Note: the PDK is modified. The flow below ran on ASAP7 with modified .lib files, in which the cells' delays, pin capacitances and power were randomly rescaled. The results are therefore not those of the original ASAP7. The other PDK files (.lef, .gds, wire RC) are unchanged.

`config.mk`:
```
export PLATFORM = asap7
export DESIGN_NAME = axi_rd_arbiter
export DESIGN_NICKNAME = d
export VERILOG_FILES = /design/src/rtl/axi_rd_arbiter_pkg.sv /design/src/rtl/axi_rd_arbiter_rr.sv /design/src/rtl/axi_rd_arbiter.sv
export SDC_FILE = /design/constraint.sdc
export NUM_CORES = 1
export LEC_CHECK = 0
export CELL_PAD_IN_SITES_DETAIL_PLACEMENT = 1
export CELL_PAD_IN_SITES_GLOBAL_PLACEMENT = 1
export CORE_MARGIN = 1.2
export CORE_UTILIZATION = 39
export CORNER = TC
export CTS_BUF_LIST = BUFx8_ASAP7_75t_R
export DETAILED_ROUTE_END_ITERATION = 8
export DONT_BUFFER_PORTS = 1
export PLACE_DENSITY = 0.89
export SKIP_LAST_GASP = 1
export SLEW_MARGIN = 20
export SYNTH_ARGS = -nofsm -noshare
export SYNTH_HDL_FRONTEND = slang
export SYNTH_HIERARCHICAL = 1
export SYNTH_MINIMUM_KEEP_SIZE = 0
export SYNTH_SLANG_ARGS = --single-unit
export TC_NLDM_LIB_FILES = /design/modified/asap7sc7p5t_AO_RVT_TT_nldm_211120.lib /design/modified/asap7sc7p5t_INVBUF_RVT_TT_nldm_220122.lib /design/modified/asap7sc7p5t_OA_RVT_TT_nldm_211120.lib /design/modified/asap7sc7p5t_SIMPLE_RVT_TT_nldm_211120.lib /design/modified/asap7sc7p5t_SEQ_RVT_TT_nldm_220123.lib
```
`constraint.sdc`:
```
# times in ps, capacitances in fF
create_clock -name clk -period 590 [get_ports clk]
set_clock_uncertainty 10 [all_clocks]
set_input_delay 59 -clock clk [delete_from_list [all_inputs] [get_ports clk]]
set_output_delay 59 -clock clk [all_outputs]
set_load 5 [all_outputs]
```
`src/rtl/axi_rd_arbiter_pkg.sv`:
```
// axi_parameters: shared AXI widths, burst encoding and read-arbiter state type.
// Rev 1.0
`default_nettype none

package axi_parameters;

  localparam int ADDR_WIDTH = 32;
  localparam int DATA_WIDTH = 32;
  localparam int ID_WIDTH   = 8;

  parameter int NUM_MASTERS = 2;

  typedef enum logic [1:0] {
    FIXED = 2'b00,
    INCR  = 2'b01,
    WRAP  = 2'b10
  } B_TYPE;

  typedef enum logic [1:0] {
    IDLE = 2'd0,
    ADDR = 2'd1,
    DATA = 2'd2
  } arb_state_t;

  function automatic int rr_next(input int idx, input int n);
    return (idx + 1 >= n) ? 0 : idx + 1;
  endfunction

endpackage

`default_nettype wire

```
`src/rtl/axi_rd_arbiter_rr.sv`:
```
// rr_arbiter: combinational round-robin picker, first requester at or after ptr with wrap.
// Rev 1.0
`default_nettype none

module rr_arbiter #(
  parameter int NUM_REQ = 2
) (
  input  logic [NUM_REQ-1:0]         req,
  input  logic [$clog2(NUM_REQ)-1:0] ptr,
  output logic [$clog2(NUM_REQ)-1:0] gnt_idx,
  output logic                       gnt_valid
);

  localparam int IW = $clog2(NUM_REQ);

  // Scan from the farthest offset down so the nearest requester is written last.
  always_comb begin
    gnt_idx   = '0;
    gnt_valid = 1'b0;
    for (int off = NUM_REQ - 1; off >= 0; off--) begin
      if (req[(int'(ptr) + off) % NUM_REQ]) begin
        gnt_idx   = IW'((int'(ptr) + off) % NUM_REQ);
        gnt_valid = 1'b1;
      end
    end
  end

endmodule

`default_nettype wire

```
`src/rtl/axi_rd_arbiter.sv`:
```
// axi_rd_arbiter: round-robin sharing of one AXI4 read slave port, one burst in flight.
// Rev 1.0
`default_nettype none

module axi_rd_arbiter #(
  parameter int NUM_MASTERS = axi_parameters::NUM_MASTERS,
  parameter int ADDR_WIDTH  = axi_parameters::ADDR_WIDTH,
  parameter int DATA_WIDTH  = axi_parameters::DATA_WIDTH,
  parameter int ID_WIDTH    = axi_parameters::ID_WIDTH
) (
  input  logic                              clk,
  input  logic                              reset,
  input  logic [NUM_MASTERS-1:0]            m_arvalid,
  output logic [NUM_MASTERS-1:0]            m_arready,
  input  logic [NUM_MASTERS*ADDR_WIDTH-1:0] m_araddr,
  input  logic [NUM_MASTERS*8-1:0]          m_arlen,
  input  logic [NUM_MASTERS*3-1:0]          m_arsize,
  input  logic [NUM_MASTERS*2-1:0]          m_arburst,
  input  logic [NUM_MASTERS*ID_WIDTH-1:0]   m_arid,
  output logic [NUM_MASTERS-1:0]            m_rvalid,
  input  logic [NUM_MASTERS-1:0]            m_rready,
  output logic [DATA_WIDTH-1:0]             m_rdata,
  output logic [1:0]                        m_rresp,
  output logic                              m_rlast,
  output logic [ID_WIDTH-1:0]               m_rid,
  output logic                              s_arvalid,
  input  logic                              s_arready,
  output logic [ADDR_WIDTH-1:0]             s_araddr,
  output logic [7:0]                        s_arlen,
  output logic [2:0]                        s_arsize,
  output logic [1:0]                        s_arburst,
  output logic [ID_WIDTH-1:0]               s_arid,
  input  logic                              s_rvalid,
  output logic                              s_rready,
  input  logic [DATA_WIDTH-1:0]             s_rdata,
  input  logic [1:0]                        s_rresp,
  input  logic                              s_rlast,
  input  logic [ID_WIDTH-1:0]               s_rid,
  output logic [$clog2(NUM_MASTERS)-1:0]    grant_idx
);

  import axi_parameters::*;

  localparam int IW = $clog2(NUM_MASTERS);

  arb_state_t    state_q, state_d;
  logic [IW-1:0] rr_ptr_q, rr_ptr_d;
  logic [IW-1:0] grant_q, grant_d;
  logic [IW-1:0] pick_idx;
  logic          pick_valid;
  logic          ar_hs;
  logic          r_last_hs;

  rr_arbiter #(
    .NUM_REQ (NUM_MASTERS)
  ) u_rr (
    .req       (m_arvalid),
    .ptr       (rr_ptr_q),
    .gnt_idx   (pick_idx),
    .gnt_valid (pick_valid)
  );

  assign ar_hs     = s_arvalid && s_arready;
  assign r_last_hs = s_rvalid && s_rready && s_rlast;

  always_ff @(posedge clk or posedge reset) begin
    if (reset) begin
      state_q  <= IDLE;
      rr_ptr_q <= '0;
      grant_q  <= '0;
    end else begin
      state_q  <= state_d;
      rr_ptr_q <= rr_ptr_d;
      grant_q  <= grant_d;
    end
  end

  always_comb begin
    state_d  = state_q;
    rr_ptr_d = rr_ptr_q;
    grant_d  = grant_q;
    case (state_q)
      IDLE: begin
        if (pick_valid) begin
          grant_d = pick_idx;
          state_d = ADDR;
        end
      end
      ADDR: begin
        if (ar_hs) state_d = DATA;
      end
      DATA: begin
        // Pointer moves past the owner only when its burst has fully drained.
        if (r_last_hs) begin
          state_d  = IDLE;
          rr_ptr_d = IW'(rr_next(int'(grant_q), NUM_MASTERS));
        end
      end
      default: state_d = IDLE;
    endcase
  end

  always_comb begin
    s_arvalid = 1'b0;
    s_rready  = 1'b0;
    m_arready = '0;
    m_rvalid  = '0;
    case (state_q)
      ADDR: begin
        s_arvalid          = 1'b1;
        m_arready[grant_q] = s_arready;
      end
      DATA: begin
        s_rready          = m_rready[grant_q];
        m_rvalid[grant_q] = s_rvalid;
      end
      default: ;
    endcase
  end

  assign s_araddr  = m_araddr[int'(grant_q)*ADDR_WIDTH +: ADDR_WIDTH];
  assign s_arlen   = m_arlen[int'(grant_q)*8 +: 8];
  assign s_arsize  = m_arsize[int'(grant_q)*3 +: 3];
  assign s_arburst = m_arburst[int'(grant_q)*2 +: 2];
  assign s_arid    = m_arid[int'(grant_q)*ID_WIDTH +: ID_WIDTH];

  assign m_rdata = s_rdata;
  assign m_rresp = s_rresp;
  assign m_rlast = s_rlast;
  assign m_rid   = s_rid;

  assign grant_idx = grant_q;

  // With a single burst in flight, R data outside DATA means the slave misbehaved.
  a_no_r_outside_data: assert property (@(posedge clk) disable iff (reset)
    !(s_rvalid && (state_q != DATA)));

endmodule

`default_nettype wire

```
`asap7_excerpts/config.mk`:
```
# Excerpt of asap7/config.mk
# A value set with ?= is a default, which the design's own settings replace.
export DONT_USE_CELLS          = *x1p*_ASAP7* *xp*_ASAP7*
export DONT_USE_CELLS          += SDF* ICG*
export PLACE_DENSITY ?= 0.60
export MIN_ROUTING_LAYER       ?= M2
export MIN_CLK_ROUTING_LAYER   ?= M4
export MAX_ROUTING_LAYER       ?= M7
```
`asap7_excerpts/tech.lef`:
```
# Excerpt of asap7/lef/asap7_tech_1x_201209.lef
LAYER M2
  TYPE ROUTING ;
  DIRECTION HORIZONTAL ;
  WIDTH 0.018 ;
  PITCH 0.045 0.036 ;
END M2
LAYER M3
  TYPE ROUTING ;
  DIRECTION VERTICAL ;
  PITCH 0.036 ;
  WIDTH 0.018 ;
END M3
LAYER M4
  TYPE ROUTING ;
  DIRECTION HORIZONTAL ;
  PITCH 0.048 ;
  WIDTH 0.024 ;
END M4
LAYER M5
  TYPE ROUTING ;
  DIRECTION VERTICAL ;
  PITCH 0.048 ;
  WIDTH 0.024 ;
END M5
LAYER M6
  TYPE ROUTING ;
  DIRECTION HORIZONTAL ;
  PITCH 0.064 ;
  WIDTH 0.032 ;
END M6
LAYER M7
  TYPE ROUTING ;
  DIRECTION VERTICAL ;
  PITCH 0.064 ;
  WIDTH 0.032 ;
  TYPE ROUTING ;
  DIRECTION VERTICAL ;
END M7
# Excerpt of asap7/lef/asap7sc7p5t_28_R_1x_220121a.lef
SITE asap7sc7p5t
  CLASS CORE ;
  SIZE 0.054 BY 0.270 ;
END asap7sc7p5t
```
`asap7_excerpts/setRC.tcl`:
```
# Excerpt of asap7/setRC.tcl
# Resistance in kohm and capacitance in fF, per um of wire. Final timing uses extracted values instead.
set_layer_rc -layer M2 -resistance 4.62311E-02 -capacitance 1.84542E-01
set_layer_rc -layer M3 -resistance 3.63251E-02 -capacitance 1.53955E-01
set_layer_rc -layer M4 -resistance 2.03083E-02 -capacitance 1.89434E-01
set_layer_rc -layer M5 -resistance 1.93005E-02 -capacitance 1.71593E-01
set_layer_rc -layer M6 -resistance 1.18619E-02 -capacitance 1.76146E-01
set_layer_rc -layer M7 -resistance 1.25311E-02 -capacitance 1.47030E-01
set_wire_rc -signal -resistance 3.23151E-02 -capacitance 1.73323E-01
set_wire_rc -clock -resistance 5.13971E-02 -capacitance 1.44549E-01
```
`asap7_excerpts/modified/cells.lib`:
```
/* Modified .lib (not the original ASAP7 values) */
/* An excerpt, not the whole library; the values are the modified ones that the flow read. Cells:
   for some kinds of gate, the type with the most total area after synthesis of the first run. Some
   cells of the worst setup path after layout of the first run are included. Delay tables are given
   for some arcs of that path, cut to the rows and columns near its slews and loads. Where several
   tables fit an arc's edges, the slowest sets its delay; tables that set no delay on this path are
   left out. The other tables are samples, cut to their first index points. Units and nominal
   conditions, the same in each file, are given once. Other cells, attributes and tables are
   omitted. */
/* /design/modified/asap7sc7p5t_AO_RVT_TT_nldm_211120.lib (modified) */
library (asap7sc7p5t_AO_RVT_TT_nldm_211120) {
  delay_model : table_lookup;
  capacitive_load_unit (1,ff);
  leakage_power_unit : "1pW";
  time_unit : "1ps";
  voltage_unit : "1V";
  nom_voltage : 0.7;
  lu_table_template (delay_template_7x7_x1) {
    variable_1 : input_net_transition;
    variable_2 : total_output_net_capacitance;
  }
  power_lut_template (power_template_7x7_x1) {
    variable_1 : input_transition_time;
    variable_2 : total_output_net_capacitance;
  }
  cell (AO21x1_ASAP7_75t_R) {
    area : 0.08748;
    leakage_power () {
      value : 124.973;
    }
    pin (Y) {
      direction : output;
      function : "(A1 * A2) + (B)";
      max_capacitance : 46.08;
      internal_power () {
        related_pin : "B";
        when : "(!A1 * !A2)";
        rise_power (power_template_7x7_x1) {
          index_1 ("5, 10");
          index_2 ("0.72, 1.44");
          values ( \
            "0.102083, 0.106177", \
            "0.0978811, 0.101744" \
          );
        }
      }
    }
    pin (A1) {
      direction : input;
      capacitance : 0.478181;
    }
    pin (A2) {
      direction : input;
      capacitance : 0.490217;
    }
    pin (B) {
      direction : input;
      capacitance : 0.490834;
    }
  }
  cell (AO21x2_ASAP7_75t_R) {
    area : 0.10206;
    pin (Y) {
      direction : output;
      function : "(A1 * A2) + (B)";
      max_capacitance : 92.16;
      timing () {
        related_pin : "B";
        timing_sense : positive_unate;
        timing_type : combinational;
        when : "(!A1 * A2)";
        cell_fall (delay_template_7x7_x1) {
          index_1 ("5, 10, 20, 40");
          index_2 ("2.88, 5.76");
          values ( \
            "34.0475, 40.8376", \
            "35.5326, 42.3205", \
            "38.5816, 45.3724", \
            "44.352, 51.0939" \
          );
        }
      }
    }
    pin (A1) {
      direction : input;
      capacitance : 0.478452;
    }
    pin (A2) {
      direction : input;
      capacitance : 0.491748;
    }
    pin (B) {
      direction : input;
      capacitance : 0.492304;
    }
  }
}
/* /design/modified/asap7sc7p5t_INVBUF_RVT_TT_nldm_220122.lib (modified) */
library (asap7sc7p5t_INVBUF_RVT_TT_nldm_211120) {
  lu_table_template (delay_template_7x7_x1) {
    variable_1 : input_net_transition;
    variable_2 : total_output_net_capacitance;
  }
  power_lut_template (power_template_7x7_x1) {
    variable_1 : input_transition_time;
    variable_2 : total_output_net_capacitance;
  }
  cell (BUFx2_ASAP7_75t_R) {
    area : 0.0729;
    leakage_power () {
      value : 121.419;
    }
    pin (Y) {
      direction : output;
      function : "A";
      max_capacitance : 92.16;
      internal_power () {
        related_pin : "A";
        rise_power (power_template_7x7_x1) {
          index_1 ("5, 10, 20");
          index_2 ("1.44, 2.88");
          values ( \
            "0.1512, 0.15843", \
            "0.148029, 0.154659", \
            "0.141428, 0.145661" \
          );
        }
      }
    }
    pin (A) {
      direction : input;
      capacitance : 0.528936;
    }
  }
  cell (BUFx3_ASAP7_75t_R) {
    area : 0.08748;
    pin (Y) {
      direction : output;
      function : "A";
      max_capacitance : 92.16;
      timing () {
        related_pin : "A";
        timing_sense : positive_unate;
        timing_type : combinational;
        cell_fall (delay_template_7x7_x1) {
          index_1 ("20, 40, 80");
          index_2 ("23.04, 46.08");
          values ( \
            "47.1618, 72.2073", \
            "53.6814, 78.6843", \
            "63.009, 88.0221" \
          );
        }
      }
    }
    pin (A) {
      direction : input;
      capacitance : 0.623294;
    }
  }
  cell (INVx1_ASAP7_75t_R) {
    area : 0.04374;
    leakage_power () {
      value : 45.5313;
    }
    pin (Y) {
      direction : output;
      function : "!A";
      max_capacitance : 46.08;
      timing () {
        related_pin : "A";
        timing_sense : negative_unate;
        timing_type : combinational;
        cell_rise (delay_template_7x7_x1) {
          index_1 ("5, 10");
          index_2 ("0.72, 1.44, 2.88");
          values ( \
            "5.73293, 8.16824, 12.9277", \
            "7.22047, 9.6412, 14.3697" \
          );
        }
      }
    }
    pin (A) {
      direction : input;
      capacitance : 0.68812;
    }
  }
}
/* /design/modified/asap7sc7p5t_OA_RVT_TT_nldm_211120.lib (modified) */
library (asap7sc7p5t_OA_RVT_TT_nldm_211120) {
  lu_table_template (delay_template_7x7_x1) {
    variable_1 : input_net_transition;
    variable_2 : total_output_net_capacitance;
  }
  cell (OA21x2_ASAP7_75t_R) {
    area : 0.10206;
    leakage_power () {
      value : 129.81;
    }
    pin (Y) {
      direction : output;
      function : "(A1 * B) + (A2 * B)";
      max_capacitance : 92.16;
      timing () {
        related_pin : "A1";
        timing_sense : positive_unate;
        timing_type : combinational;
        cell_rise (delay_template_7x7_x1) {
          index_1 ("5, 10");
          index_2 ("1.44, 2.88, 5.76");
          values ( \
            "17.2486, 20.2644, 25.4988", \
            "18.4923, 21.5061, 26.734" \
          );
        }
      }
    }
    pin (A1) {
      direction : input;
      capacitance : 0.549137;
    }
    pin (A2) {
      direction : input;
      capacitance : 0.579042;
    }
    pin (B) {
      direction : input;
      capacitance : 0.566927;
    }
  }
}
/* /design/modified/asap7sc7p5t_SIMPLE_RVT_TT_nldm_211120.lib (modified) */
library (asap7sc7p5t_SIMPLE_RVT_TT_nldm_211120) {
  lu_table_template (delay_template_7x7_x1) {
    variable_1 : input_net_transition;
    variable_2 : total_output_net_capacitance;
  }
  power_lut_template (power_template_7x7_x1) {
    variable_1 : input_transition_time;
    variable_2 : total_output_net_capacitance;
  }
  cell (AND2x2_ASAP7_75t_R) {
    area : 0.08748;
    leakage_power () {
      value : 92.8673;
    }
    pin (Y) {
      direction : output;
      function : "(A * B)";
      max_capacitance : 92.16;
      timing () {
        related_pin : "A";
        timing_sense : positive_unate;
        timing_type : combinational;
        cell_fall (delay_template_7x7_x1) {
          index_1 ("20, 40, 80, 160, 320");
          index_2 ("1.44, 2.88, 5.76");
          values ( \
            "36.0958, 40.5147, 48.0081", \
            "45.5255, 50.0716, 57.6387", \
            "59.6536, 64.5352, 72.4741", \
            "79.5548, 84.9577, 93.382", \
            "107.004, 113.187, 122.511" \
          );
        }
      }
      internal_power () {
        related_pin : "B";
        rise_power (power_template_7x7_x1) {
          index_1 ("5, 10, 20");
          index_2 ("1.44, 2.88");
          values ( \
            "0.169844, 0.177533", \
            "0.166564, 0.174168", \
            "0.160654, 0.165068" \
          );
        }
      }
    }
    pin (A) {
      direction : input;
      capacitance : 0.584824;
    }
    pin (B) {
      direction : input;
      capacitance : 0.63685;
    }
  }
  cell (NAND3x1_ASAP7_75t_R) {
    area : 0.16038;
    leakage_power () {
      value : 86.5696;
    }
    pin (Y) {
      direction : output;
      function : "(!A) + (!B) + (!C)";
      max_capacitance : 46.08;
      timing () {
        related_pin : "A";
        timing_sense : negative_unate;
        timing_type : combinational;
        cell_rise (delay_template_7x7_x1) {
          index_1 ("5, 10, 20");
          index_2 ("0.72, 1.44, 2.88");
          values ( \
            "8.84489, 11.7499, 17.1673", \
            "10.3361, 13.2577, 18.6899", \
            "13.3891, 16.4179, 21.7706" \
          );
        }
      }
    }
    pin (A) {
      direction : input;
      capacitance : 1.69459;
    }
    pin (B) {
      direction : input;
      capacitance : 1.65103;
    }
    pin (C) {
      direction : input;
      capacitance : 1.58248;
    }
  }
  cell (NOR2x1_ASAP7_75t_R) {
    area : 0.08748;
    leakage_power () {
      value : 70.574;
    }
    pin (Y) {
      direction : output;
      function : "(!A * !B)";
      max_capacitance : 46.08;
      timing () {
        related_pin : "A";
        timing_sense : negative_unate;
        timing_type : combinational;
        cell_rise (delay_template_7x7_x1) {
          index_1 ("5, 10");
          index_2 ("0.72, 1.44, 2.88");
          values ( \
            "9.49606, 12.3667, 18.0219", \
            "11.0345, 13.9278, 19.6124" \
          );
        }
      }
    }
    pin (A) {
      direction : input;
      capacitance : 1.27173;
    }
    pin (B) {
      direction : input;
      capacitance : 1.29182;
    }
  }
  cell (OR2x4_ASAP7_75t_R) {
    area : 0.11664;
    leakage_power () {
      value : 142.616;
    }
    pin (Y) {
      direction : output;
      function : "(A) + (B)";
      max_capacitance : 184.32;
      timing () {
        related_pin : "A";
        timing_sense : positive_unate;
        timing_type : combinational;
        cell_rise (delay_template_7x7_x1) {
          index_1 ("5, 10");
          index_2 ("2.88, 5.76, 11.52");
          values ( \
            "21.0949, 24.3385, 29.8647", \
            "22.524, 25.7871, 31.3068" \
          );
        }
      }
    }
    pin (A) {
      direction : input;
      capacitance : 0.449826;
    }
    pin (B) {
      direction : input;
      capacitance : 0.462758;
    }
  }
  cell (TIEHIx1_ASAP7_75t_R) {
    area : 0.04374;
    leakage_power () {
      value : 0.920675;
    }
    pin (H) {
      direction : output;
      function : "1";
    }
  }
}
/* /design/modified/asap7sc7p5t_SEQ_RVT_TT_nldm_220123.lib (modified) */
library (asap7sc7p5t_SEQ_RVT_TT_nldm_220123) {
  lu_table_template (delay_template_7x7) {
    variable_1 : input_net_transition;
    variable_2 : total_output_net_capacitance;
  }
  cell (DFFASRHQNx1_ASAP7_75t_R) {
    area : 0.37908;
    leakage_power () {
      value : 167.362;
    }
    pin (QN) {
      direction : output;
      function : "IQN";
      max_capacitance : 46.08;
      timing () {
        related_pin : "CLK";
        timing_sense : non_unate;
        timing_type : rising_edge;
        cell_fall (delay_template_7x7) {
          index_1 ("5, 10, 20");
          index_2 ("0.72, 1.44");
          values ( \
            "44.992, 49.9944", \
            "46.4639, 51.4778", \
            "49.3513, 54.3665" \
          );
        }
      }
    }
    pin (CLK) {
      direction : input;
      capacitance : 0.50456;
    }
    pin (D) {
      direction : input;
      capacitance : 0.61223;
    }
    pin (RESETN) {
      direction : input;
      capacitance : 0.806371;
    }
    pin (SETN) {
      direction : input;
      capacitance : 1.1766;
    }
    ff (IQN,IQNN) {
      clear : "!SETN";
      clocked_on : "CLK";
      next_state : "!D";
      preset : "!RESETN";
    }
  }
}
```
The following results are with the modified .lib, not the original.
---- Yosys cells after proc, flatten, opt, wreduce, memory -nomap -nowiden ----
Cells that the tools add are included.
cells by class
  add/subtract/negate cells ............... 2
  $mul .................................... 1
  magnitude comparators ................... 5
  eq/ne operators ......................... 5
  shift operators ......................... 5
  multiplexer cells ....................... 22
  bitwise logic cells ..................... 3
  reduce and logical (&&, ||, !) cells .... 8
operators by type and width
  operator                                                                       count
  64-bit by 7-bit variable part select with 32-bit output                        1
  16-bit by 5-bit variable part select with 8-bit output                         2
  1-bit two-way mux                                                              15
  2-bit two-way mux                                                              5
  2-bit inequality test (second input constant)                                  3
  2-bit one-hot mux with 3 select lines                                          1
  6-bit by 4-bit variable part select with 3-bit output                          1
  2-bit bitwise AND                                                              2
  1-bit logical AND                                                              4
  1-bit by 2-bit less-than comparator with 1-bit output (second input constant)  2
  2-bit AND reduction                                                            2
  4-bit by 3-bit variable part select with 2-bit output                          1
  2-bit by 3-bit less-than comparator with 1-bit output (second input constant)  1
  1-bit by 2-bit multiplier with 3-bit output (second input constant)            1
  3-bit AND reduction                                                            1
  1-bit by 1-bit adder with 2-bit output (second input constant)                 1
  2-bit by 1-bit == test with 1-bit output (second input constant)               1
  2-bit == test (second input constant)                                          1
  2-bit greater-or-equal comparator (second input constant)                      1
  2-bit zero test                                                                1
  1-bit adder (second input constant)                                            1
  1-bit bitwise AND (first input constant)                                       1
  1-bit demux with 1-bit select                                                  1
  1-bit greater-or-equal comparator (second input constant)                      1
word-level totals
  flip-flop bits (word level) ............. 4
  input bits .............................. 157
  output and inout port bits .............. 103
  word-level logic and storage cells ...... 54

---- Logic depth before layout (Yosys ltp) ----
Gate-level depths: netlist of the first run.
  word-level depth ........................ 9
  depth in mapped cells ................... 5
  depth with buffers taken out ............ 5

---- Cells and area by module ----
The synthesis of the first run kept the hierarchy.
by module, submodules not included
  module          times used  cells an instance  area an instance (sq um)  sequential area each (sq um)
  axi_rd_arbiter  1           196                17.583                    1.516
  rr_arbiter      1           3                  0.262                     0.000

---- Worst setup path before layout of the first run ----
No wires, ideal clock.
  path type ............................... register -> output
  start ................................... reg grant_q (netlist: grant_idx)
  end ..................................... out s_araddr[0]
  data arrival time ....................... 184.9 ps
  data required time ...................... 521.0 ps
  setup slack ............................. 336.1 ps
  stages on the path, launching flop included .. 5
  path buffers ............................ 2
  path through ............................ DFFASRHQNx1 BUFx3 BUFx6f AND2x2 AO21x1
between the ends
  cells in the longest elaborated chain, start to end .. 1
ends and longest elaborated chain
  element                                                  line                   RTL
  from (decl)                                              axi_rd_arbiter.sv:48   logic [IW-1:0] grant_q, grant_d;
  from (signal assigned)                                   axi_rd_arbiter.sv:74   grant_q <= grant_d;
  64-bit by 7-bit variable part select with 32-bit output  axi_rd_arbiter.sv:121  assign s_araddr = m_araddr[int'(grant_q)*ADDR_WIDTH +: ADDR_WIDTH];
  to (decl)                                                axi_rd_arbiter.sv:28   output logic [ADDR_WIDTH-1:0] s_araddr,
No other way between the ends.

---- Worst setup path in the final report of the first run ----
  start ................................... reg grant_q (netlist: grant_idx)
  end ..................................... out s_rready
between the ends
  cells in the longest elaborated chain, start to end .. 3
ends and longest elaborated chain
  element                                               line                   RTL
  1-bit two-way mux (implied by the code) (2 in a row)  axi_rd_arbiter.sv:114  s_rready = m_rready[grant_q];
  1-bit two-way mux                                     axi_rd_arbiter.sv:108  case (state_q)
  to (decl)                                             axi_rd_arbiter.sv:34   output logic s_rready,
No other way between the ends. The select of a mux whose other input is x is not followed.

---- Cells and area after synthesis of the first run, for the excerpt's cell types ----
instances and area
  library cell                  count  area of all instances (sq um)
  AND2x2                        59     5.161
  AO21x1                        55     4.811
  BUFx2                         49     3.572
  DFFASRHQNx1                   4      1.516
  INVx1                         9      0.394
  NOR2x1                        4      0.350
  OA21x2                        3      0.306
  BUFx3                         2      0.175
  NAND3x1                       1      0.160
  OR2x4                         1      0.117
  AO21x2                        1      0.102
  TIEHIx1                       1      0.044
  types not in the excerpt (6)  10     1.137
  total                         199    17.846

---- Worst setup path after layout of the first run, arc by arc ----
Loads are pin plus wire capacitance. Wire resistance can move a delay away from a plain table lookup.
start of the path
  path type ............................... register -> output
  launch clock arrival .................... 40.3 ps
arcs
  library cell  arc        edge in and out  input wire delay (ps)  input transition (ps)  fanout  output load (fF)  arc delay (ps)
  DFFASRHQNx1   CLK -> QN  rise -> fall     0.0                    8.6                    2       1.40              50.7
  BUFx3         A -> Y     fall -> fall     0.1                    23.3                   57      38.94             56.0
  AND2x2        A -> Y     fall -> fall     18.5                   117.6                  1       0.84              66.9
  AO21x2        B -> Y     fall -> fall     0.1                    16.9                   3       3.07              38.0
  AND2x2        A -> Y     fall -> fall     0.3                    23.6                   1       5.25              48.1
end of the path
  data arrival time ....................... 319.5 ps
  data required time ...................... 521.0 ps
  setup slack ............................. 201.5 ps

The following results are with the modified .lib, not the original.
==> results of run 1 <==
## layout by cell type, fill, tap and decap left out
cell,Yosys,final
OA21x2,3,3
BUFx3,2,2
AND3x1,2,2
BUFx2,49,1
OR2x4,1,1
BUFx8,0,3
NOR2x1,4,4
DFFASRHQNx1,4,4
OR4x1,1,1
OR3x1,1,1
AO21x2,1,1
TIEHIx1,1,4
INVx1,9,9
AND2x2,59,59
AND4x1,1,1
NAND3x1,1,1
AO21x1,55,55
NAND2x1,1,1
## layout make-up
type	count	area (sq um)
Tie cell	4	0.175
Multi-Input combinational cell	130	11.6
Inverter	9	0.394
Clock buffer	3	0.525
Sequential cell	4	1.52
Tap cell	48	1.40
Fill cell	300	27.6
Timing Repair Buffer	3	0.248
## per-layer routing
metal | wire, um | share of wire, % | global-route usage, %
M5 | 77 | 12 | 5.14
M7 | 0 | 0 | 0
M2 | 190 | 30 | 15.9
M6 | 17 | 2.7 | 2.68
M4 | 133 | 21 | 6.57
M3 | 210 | 33 | 12.7
## worst paths after layout
path / startpoint / endpoint / slack [ps]
setup / recovery: grant_idx / s_rready / 202
hold / removal: reset / rr_ptr_q / 15
setup reg to reg: grant_idx / rr_ptr_q / 287
hold reg to reg: rr_ptr_q / rr_ptr_q / 53
max in group asynchronous: reset / state_q[0] / 544
min in group clk: s_rvalid / state_q[1] / 25
## kinds of logic after synthesis
| kind of cell | synth area share (%) |
|---|---|
| AOI/OAI and AO/OA | 29.2 |
| other | 0.245 |
| DFF | 8.50 |
| buffers and inverters | 26.5 |
| and+or+nand+nor | 35.5 |
## registers in the layout, summed over array words and instances, names as in the netlist
| name | cells |
|---|---|
| rr_ptr_q | 1 |
| state_q | 2 |
| grant_idx | 1 |
## power groups by stage
| stage | logic, mW | registers (mW) | clock network (mW) |
|---|---|---|---|
| after floorplan | 0.236 | 0.0185 | 0 |
| after global routing | 0.232 | 0.0189 | 0.0195 |
| final | 0.224 | 0.0184 | 0.0186 |
| after global placement | 0.224 | 0.0185 | 0 |
| after CTS | 0.226 | 0.0185 | 0.0188 |
| after detailed placement | 0.226 | 0.0186 | 0 |
## worst max-delay path: cells and delay by family, from the launching register on
family	cells	cell delay, ps
AO/OA/AOI/OAI	1	38
buffers and inverters	1	56
flip-flops	1	51
AND/OR/NAND/NOR	2	115
## through the flow
stage	setup WS [ps]	std cells	total power [mW]	instance area, sq um
6_report	202	201	0.261	15.8
3_3_place_gp	262	197	0.242	15.2
3_5_place_dp	257	197	0.244	15.2
4_1_cts	214	201	0.263	15.8
2_1_floorplan	336	202	0.255	18.0
5_1_grt	194	201	0.271	15.8
## repair_timing
item,CTS,global route
hold endpoints to repair,4,0
hold buffers,1,0
gates resized for setup,0,0
==> results.toml, run 1 <==
[outcome]
outcome = "finished clean"

[floorplanning]
floorplan.initialDensity_pct = 41.1
io-pin-count = 260
die-width_um = 9.16
dieArea_sq_um = 84.0
floorplan.core_area_sq_um = 43.4
fp-row-count = 24
die_y_um = 9.16

[yosys]
synth-warning-count = 33
synth_top_area_share_pct = 28.9
synth_area_leader_cell = "AND2x2"
synth_async_sr_flop_share_pct = 100
ranking_of_synthesized_cells_by_area = "AND2x2, AO21x1, BUFx2, DFFASRHQNx1, BUFx6f"
synthDistinctLibCells = 18
post-synth-top-count-cell = "AND2x2"
synth-seq-area-share_pct = 8.50
netlist_top_cells_count = "AND2x2, AO21x1, BUFx2"
mappedNetlistArea_sq_um = 17.8
syn_area_per_cell_sq_um = 0.0897
synth_flop_cell = "DFFASRHQNx1"
count_of_mapped_cells_out_of_synthesis = 199
synth-seq-cells = 4

[cts]
clk_root_buffer_cell = "BUFx8"
clock_tree.htree_level_count = 1
ctsLongestPathBuffers = 2
worst_skew_pair_latency_ps = 40
path_clk_slew_ps = 9
tritoncts_num_sinks = 4
cts.repair_timing.setup_buffer_count = 0
tritoncts = "done"
cts_made_buffers = 3

[worst_setup_path]
critical_path.cell_chain = "BUFx3 -> AND2x2 -> AO21x2 -> AND2x2"
timing.critical_path.mode_cell = "AND2x2"
setup.worst_path.class = "register to primary output"
critical_path_required_ps = 521
worst_setup_path_end_kind = "primary output"
worst_setup_path_start_kind = "register"
worst_path_max_delay_cell = "AND2x2"
reg2reg_depth = 5
worst-path-max-fanout = 57
worst_path_largest_cell_delay_ps = 67
crit_arrival_ps = 319

[layout]
drive_gt1_share_pct = 45.8
syn_to_final_growth_pct = -11.4
postLayoutCoreUtil_pct = 36.5
finalNetCount = 312
antenna-diode-count = 0

[sta]
timing.slew.headroom_pct = 50.3
max_slew.worst_pin.slew_ps = 159
finalHoldViolations = 0
fmaxAchievable_ghz = 2.57
final_period_minus_worst_setup_slack_ps = 388
fin_hold_ws_ps = 14.9
rsz0062_at_grt = "false"
timing_max_transition_violations_final = 0
totalNegativeSetupSlack_ps = 0
setup_viol = 0
fin_crit_share_pct = 65.8

[run]
cap_violations = 0

[power]
pwr-share-seq_pct = 7.0
static-leakage-power_nw = 9.73
netSwitchingFraction_pct = 61.4
total_net_switching_power_uw = 160
power_frac_clock_pct = 7.1
pwrdens_mw_per_mm2 = 16500
internal_power_consumption_uw = 101
share_of_total_power_in_combinational_logic_pct = 85.8
ir_worst_vdd_v = 0.00197

[grt]
grt_util_all_layers_pct = 8.38
gr-total-overflow = 0
grt_pass1_wl_um = 893
grt_start_max_net_pins = 58
grt_pass1_vias = 1509

[routing]
num_vias = 1556
route.detailed.drc = 0
drt.antenna.violating_nets = 0
detail_route.wirelength_um = 629
drt_first_pass_iters = 2
routed_wire_length_per_instance_um = 3.13
routed_via_density = 7.74
drtIter0Drc = 10

[place]
gp_congestion = 0.559
io_buffers = 0
detailed_place_hpwl_um = 548

[worst_hold_path]
hold_class = "input pin to async pin"
Power figures use the tool's default switching activity.
==> inputs of run 2 (changes only) <==
- CORE_UTILIZATION: 39 -> 33
- PLACE_DENSITY: 0.89 -> 0.8
- clock period: 590 -> 310 ps (I/O delays scaled with it)
The following results are with the modified .lib, not the original.
==> run 2 against run 1 <==
  * Highest routed layer unchanged
  * Register-to-register slack worse by 190 ps
  * Die area is 13% higher
  * Flip-flop and latch count stayed put
  * First-iteration DRC count grew to 3.8 times the previous value
  * Largest power group unchanged
  * Non-clock buffer count is 8 higher
==> results.toml, run 2 (synthesis results as in run 1) <==
[sta]
totalNegativeSetupSlack_ps = 0
timing_max_transition_violations_final = 0
finalHoldViolations = 0
fin_crit_share_pct = 93.2
fmaxAchievable_ghz = 3.46
timing.slew.headroom_pct = 76.6
rsz0062_at_grt = "false"
final_period_minus_worst_setup_slack_ps = 289
setup_viol = 0
max_slew.worst_pin.slew_ps = 74.8

[place]
placed_cells_incl_taps = 205
detailed_place_hpwl_um = 574
io_buffers = 0
gp_congestion = 0.576

[routing]
routedLengthm2_um = 189
detail_route.wirelength_um = 650
route.m3.wl_um = 216
routed_m4_length_um = 123
routed_via_density = 7.36
routed_wire_length_per_instance_um = 3.05
drt.antenna.violating_nets = 0
drtIter0Drc = 38
route.detailed.drc = 0
num_vias = 1568
drt_first_pass_iters = 2

[worst_setup_path]
worst_reg2reg_path_startpoint = "grant_idx"
crit_arrival_ps = 248
worst_setup_path_end_kind = "primary output"
worst_path_largest_cell_delay_ps = 58
category_of_cells_accounting_for_the_largest_share_of_critical_path_delay = "flip-flops"
critical_path.cell_chain = "BUFx3 -> AND2x2 -> AO21x1"
setup.worst_path.class = "register to primary output"
critical_path_required_ps = 269
startpoint = "grant_idx"
crit_buf_inv = 1
worst_setup_path_start_kind = "register"
worst_path_max_delay_cell = "DFFASRHQNx1"
worst-path-max-fanout = 29

[layout]
final_common_cell = "AND2x2"
largest_reg_flops = 2
seqCellArea_sq_um = 1.52
most-common-layout-cells = "AND2x2, AO21x1, INVx1, BUFx2, BUFx3"
finalNonFillerCells = 213
top_register = "state_q"
area_of_combinational_cells_with_multiple_inputs_sq_um = 11.6
antenna-diode-count = 0
finalNetCount = 320
drive_gt1_share_pct = 48.4
fillers = 342
syn_to_final_growth_pct = -6.78

[floorplanning]
fp-row-count = 26
floorplan.initialDensity_pct = 34.9
floorplan.core_area_sq_um = 51.2
dieArea_sq_um = 95.1
die_y_um = 9.75
io-pin-count = 260
die-width_um = 9.75

[power]
netSwitchingFraction_pct = 60.7
total_net_switching_power_uw = 306
pwr-share-seq_pct = 7.2
ir_worst_vdd_v = 0.00358
power_frac_clock_pct = 7.2
pwrdens_mw_per_mm2 = 30300
share_of_total_power_in_combinational_logic_pct = 85.7
static-leakage-power_nw = 10.6
internal_power_consumption_uw = 198

[cts]
worst_skew_pair_latency_ps = 41
clock_tree.htree_level_count = 1
cts_repair_resize_count = 0
tritoncts_num_sinks = 4
cts_made_buffers = 3
ctsLongestPathBuffers = 2
path_clk_slew_ps = 9
clk_root_buffer_cell = "BUFx8"
tritoncts = "done"

[grt]
grt_pass1_wl_um = 922
gr-total-overflow = 0
grt_pass1_vias = 1550
grt_start_max_net_pins = 47
grt_util_all_layers_pct = 7.71

[worst_hold_path]
hold_class = "input pin to register"
startpoint_of_the_worst_hold_path = "s_rvalid"

[run]
cap_violations = 0

[outcome]
outcome = "finished clean"
-- run 2: cell count changes in the layout (fill, tap and decap cells not counted), sizes merged --
cell | previous run | this run
BUF | 6 | 14
-- run 2: power by group through the flow --
stage / sequential [mW] / combinational, mW / clock, mW
6_report: 0.0361 / 0.432 / 0.0362
5_1_grt: 0.0374 / 0.449 / 0.0377
4_1_cts: 0.0362 / 0.437 / 0.0367
3_5_place_dp: 0.0365 / 0.436 / 0
3_3_place_gp: 0.0361 / 0.432 / 0
2_1_floorplan: 0.0352 / 0.450 / 0
-- run 2: metal layers --
| layer | vias up | GRT usage, % | part of all wire [%] |
|---|---|---|---|
| M6 | 0 | 1.55 | 1.5 |
| M3 | 211 | 11.0 | 33 |
| M7 | - | 0 | 0 |
| M1 | 519 | - | - |
| M2 | 649 | 13.2 | 29 |
| M4 | 163 | 6.79 | 19 |
| M5 | 26 | 7.18 | 17 |
-- run 2: through the flow --
step | hold slack, ps | instance area [sq um] | util, % | power (mW) | worst slack, ps
detailed placement | 12.9 | 15.7 | 30.8 | 0.473 | 66.9
global placement | 12.6 | 15.7 | 30.8 | 0.468 | 69.8
floorplan | 10.8 | 18.0 | - | 0.485 | 84.1
global route | 3.99 | 16.6 | 32.5 | 0.524 | 12.3
CTS | 3.79 | 16.6 | 32.5 | 0.510 | 23.7
finish | 3.82 | 16.6 | 32.5 | 0.504 | 21.0
-- run 2: path summary, 6_finish.rpt --
kind | to | slack, ps | cells after the start
setup reg to reg | state_q[1] | 93 | 5
min in group asynchronous | state_q[1] | 17 | 4
setup / recovery | s_araddr[8] | 21 | 3
hold reg to reg | rr_ptr_q | 52 | 2
hold / removal | rr_ptr_q | 4 | 2
max in group asynchronous | grant_idx | 260 | 4
-- run 2: area by class of cell --
cell class                      instances  area share, %
Multi-Input combinational cell        130           69.5
Clock buffer                            3           3.16
Tap cell                               52           9.11
Sequential cell                         4           9.11
Timing Repair Buffer                   11           5.70
Tie cell                                4           1.05
Inverter                                9           2.37
-- run 2: worst register-to-register path, stage by stage (launching register included) --
cell and delay (ps):
DFFASRHQNx1 58, AND2x2 39, AO21x2 36, NAND3x1 18, BUFx2 20, AO21x1 20
-- run 2: repair_timing --
| action | CTS | global route |
|---|---|---|
| hold buffers | 5 | 0 |
| endpoints found under the hold margin | 5 | 0 |
| setup buffers | 0 | 0 |
==> inputs of run 3 (changes only) <==
--- a/config.mk
+++ b/config.mk
@@ -12,4 +12,5 @@
 export CORNER = TC
 export CTS_BUF_LIST = BUFx8_ASAP7_75t_R
+export CTS_CLUSTER_SIZE = 8
 export DETAILED_ROUTE_END_ITERATION = 8
 export DONT_BUFFER_PORTS = 1
==> constraint.sdc (replaced) <==
# times in ps, capacitances in fF
create_clock -name clk -period 310 [get_ports clk]
set_clock_uncertainty 10 [all_clocks]
set_input_delay 15.5 -clock clk [delete_from_list [all_inputs] [get_ports clk]]
set_output_delay 15.5 -clock clk [all_outputs]
set_load 5 [all_outputs]
The following results are with the modified .lib, not the original.
==> run 3 against run 2 <==
  * First-iteration DRC count increased by 53%
  * Clock power decreased by 1%
  * Combinational power about the same
  * Die area unchanged
  * Fmax decreased by 2.7%
  * Routed wire length decreased by 2.2%
  * Sequential power increased by 17%
  * Register-to-register slack got worse by 45 ps
  * Final cell count increased by 1.4%
  * Clock-buffer cell count unchanged
  * Critical path depth unchanged
  * Largest power group unchanged
==> results.toml, run 3 (synthesis results as in run 1) <==
[outcome]
outcome = "finished clean"

[power]
share_of_total_power_in_combinational_logic_pct = 84.8
ir_worst_vdd_v = 0.00366
report.power.total_uw = 512
internal_power_consumption_uw = 203
pwr-share-seq_pct = 8.2
static-leakage-power_nw = 11.0
power_frac_clock_pct = 7.0
total_net_switching_power_uw = 309
netSwitchingFraction_pct = 60.3
pwrdens_mw_per_mm2 = 30200

[sta]
timing.slew.headroom_pct = 71.6
setup_viol = 0
max_slew.worst_pin.slew_ps = 90.7
timing_max_transition_violations_final = 0
totalNegativeSetupSlack_ps = 0
final_period_minus_worst_setup_slack_ps = 297
rsz0062_at_grt = "false"
setup_ws_ps = 13.1
fmaxAchievable_ghz = 3.37
finalHoldViolations = 0
fin_crit_share_pct = 95.8

[worst_setup_path]
crit_arrival_ps = 271
setup_slack_of_the_worst_register_to_register_path_ps = 48
setup.worst_path.class = "register to primary output"
worst_r2r_endpoint = "state_q[1]"
reg2reg_depth = 5
category_of_cells_accounting_for_the_largest_share_of_critical_path_delay = "flip-flops"
worst_path_largest_cell_delay_ps = 84
critical_path_required_ps = 285
critical_path.cell_chain = "INVx1 -> BUFx6f -> AO21x1"
worst-path-max-fanout = 49
worst_setup_path_start_kind = "register"
crit_buf_inv = 2
worst_reg2reg_path_startpoint = "grant_idx"
worst_setup_path_end_kind = "primary output"
worst_path_max_delay_cell = "DFFASRHQNx1"

[cts]
cts_made_buffers = 3
path_clk_slew_ps = 9
clk_root_buffer_cell = "BUFx8"
tritoncts = "done"
worst_skew_pair_latency_ps = 41
ctsLongestPathBuffers = 2
tritoncts_num_sinks = 4
clock_tree.htree_level_count = 1

[routing]
num_vias = 1567
routed_wire_length_per_instance_um = 2.94
drtIter0Drc = 58
route.detailed.drc = 0
drt.antenna.violating_nets = 0
drt_first_pass_iters = 2
routed_via_density = 7.25
detail_route.wirelength_um = 636

[layout]
postLayoutCoreUtil_pct = 33.2
most-common-layout-cells = "AND2x2, AO21x1, INVx1, BUFx2"
drive_gt1_share_pct = 49.4
final_common_cell = "AND2x2"
largest_reg_flops = 2
syn_to_final_growth_pct = -4.90
antenna-diode-count = 0
finalNetCount = 323
top_register = "state_q"

[floorplanning]
floorplan.core_area_sq_um = 51.2
io-pin-count = 260
fp-row-count = 26
die_y_um = 9.75
floorplan.initialDensity_pct = 34.9
dieArea_sq_um = 95.1
die-width_um = 9.75

[grt]
grt_pass1_wl_um = 907
grt_pass1_vias = 1580
grt_start_max_net_pins = 50
gr-total-overflow = 0
grt_util_all_layers_pct = 7.53

[worst_hold_path]
worstHoldEndpoint = "grant_idx"
worst_hold_path.num_cells = 5
hold_class = "input pin to register"
startpoint_of_the_worst_hold_path = "m_arvalid[0]"

[place]
io_buffers = 0
detailed_place_hpwl_um = 562
dpl_worst_slack_ps = 61.9
gp_congestion = 0.579

[run]
cap_violations = 0
==> run 3: cell types whose count changed in the layout (fill, tap and decap cells not counted), sizes merged <==
cell | before | now
BUF | 14 | 17
==> run 3: power groups by stage <==
| stage | sequential, mW | combinational [mW] | clock (mW) |
|---|---|---|---|
| after floorplan | 0.0352 | 0.450 | 0 |
| after global placement | 0.0421 | 0.432 | 0 |
| after detailed placement | 0.0428 | 0.434 | 0 |
| after CTS | 0.0425 | 0.438 | 0.0356 |
| after global routing | 0.0436 | 0.450 | 0.0371 |
| final | 0.0422 | 0.434 | 0.0357 |
==> run 3: stage by stage <==
stage | instances | instance area [sq um] | hold WS (ps)
after detailed placement | 205 | 15.9 | -3.42
after global placement | 205 | 15.9 | -3.12
final | 216 | 17.0 | 1.19
after CTS | 216 | 17.0 | 0.397
after floorplan | 202 | 18.0 | -4.74
after global routing | 216 | 17.0 | 1.62
==> run 3: repair_timing <==
action / in CTS / in global routing
hold endpoints to repair: 7 / 0
gates resized for setup: 0 / 0
setup buffers: 0 / 0
hold buffers: 8 / 0
==> run 3: worst max-delay path by stage <==
stage / startpoint / to / slack (ps) / cells past startpoint
floorplan: grant_idx / s_araddr[0] / 100 / 4
global route: grant_idx / s_arid[7] / 2 / 3
CTS: grant_idx / s_rready / 19 / 3
finish: grant_idx / s_arid[7] / 13 / 3
global placement: grant_idx / s_rready / 65 / 3
detailed placement: grant_idx / s_rready / 62 / 3
==> run 3: area by class of cell <==
cell class	instances	area, sq um
Fill cell	336	34.2
Multi-Input combinational cell	130	11.6
Sequential cell	4	1.52
Tap cell	52	1.52
Timing Repair Buffer	14	1.28
Clock buffer	3	0.525
Inverter	9	0.394
Tie cell	4	0.175
==> run 3: worst register-to-register path, stage by stage, from the launching register on <==
cell and delay, ps:
DFFASRHQNx1 83, AND2x2 57, AO21x2 37, NAND3x1 18, BUFx2 20, AO21x1 21
==> run 3: layer usage <==
layer  GRT usage, %  routed length [um]  up-vias  part of all wire [%]
M7                0                   0        -                     0
M6             1.55                  11        0                   1.7
M5             6.79                 105       30                    17
M4             5.87                 113      153                    18
M3             11.7                 222      201                    35
M2             12.6                 184      658                    29
M1                -                   -      525                     -
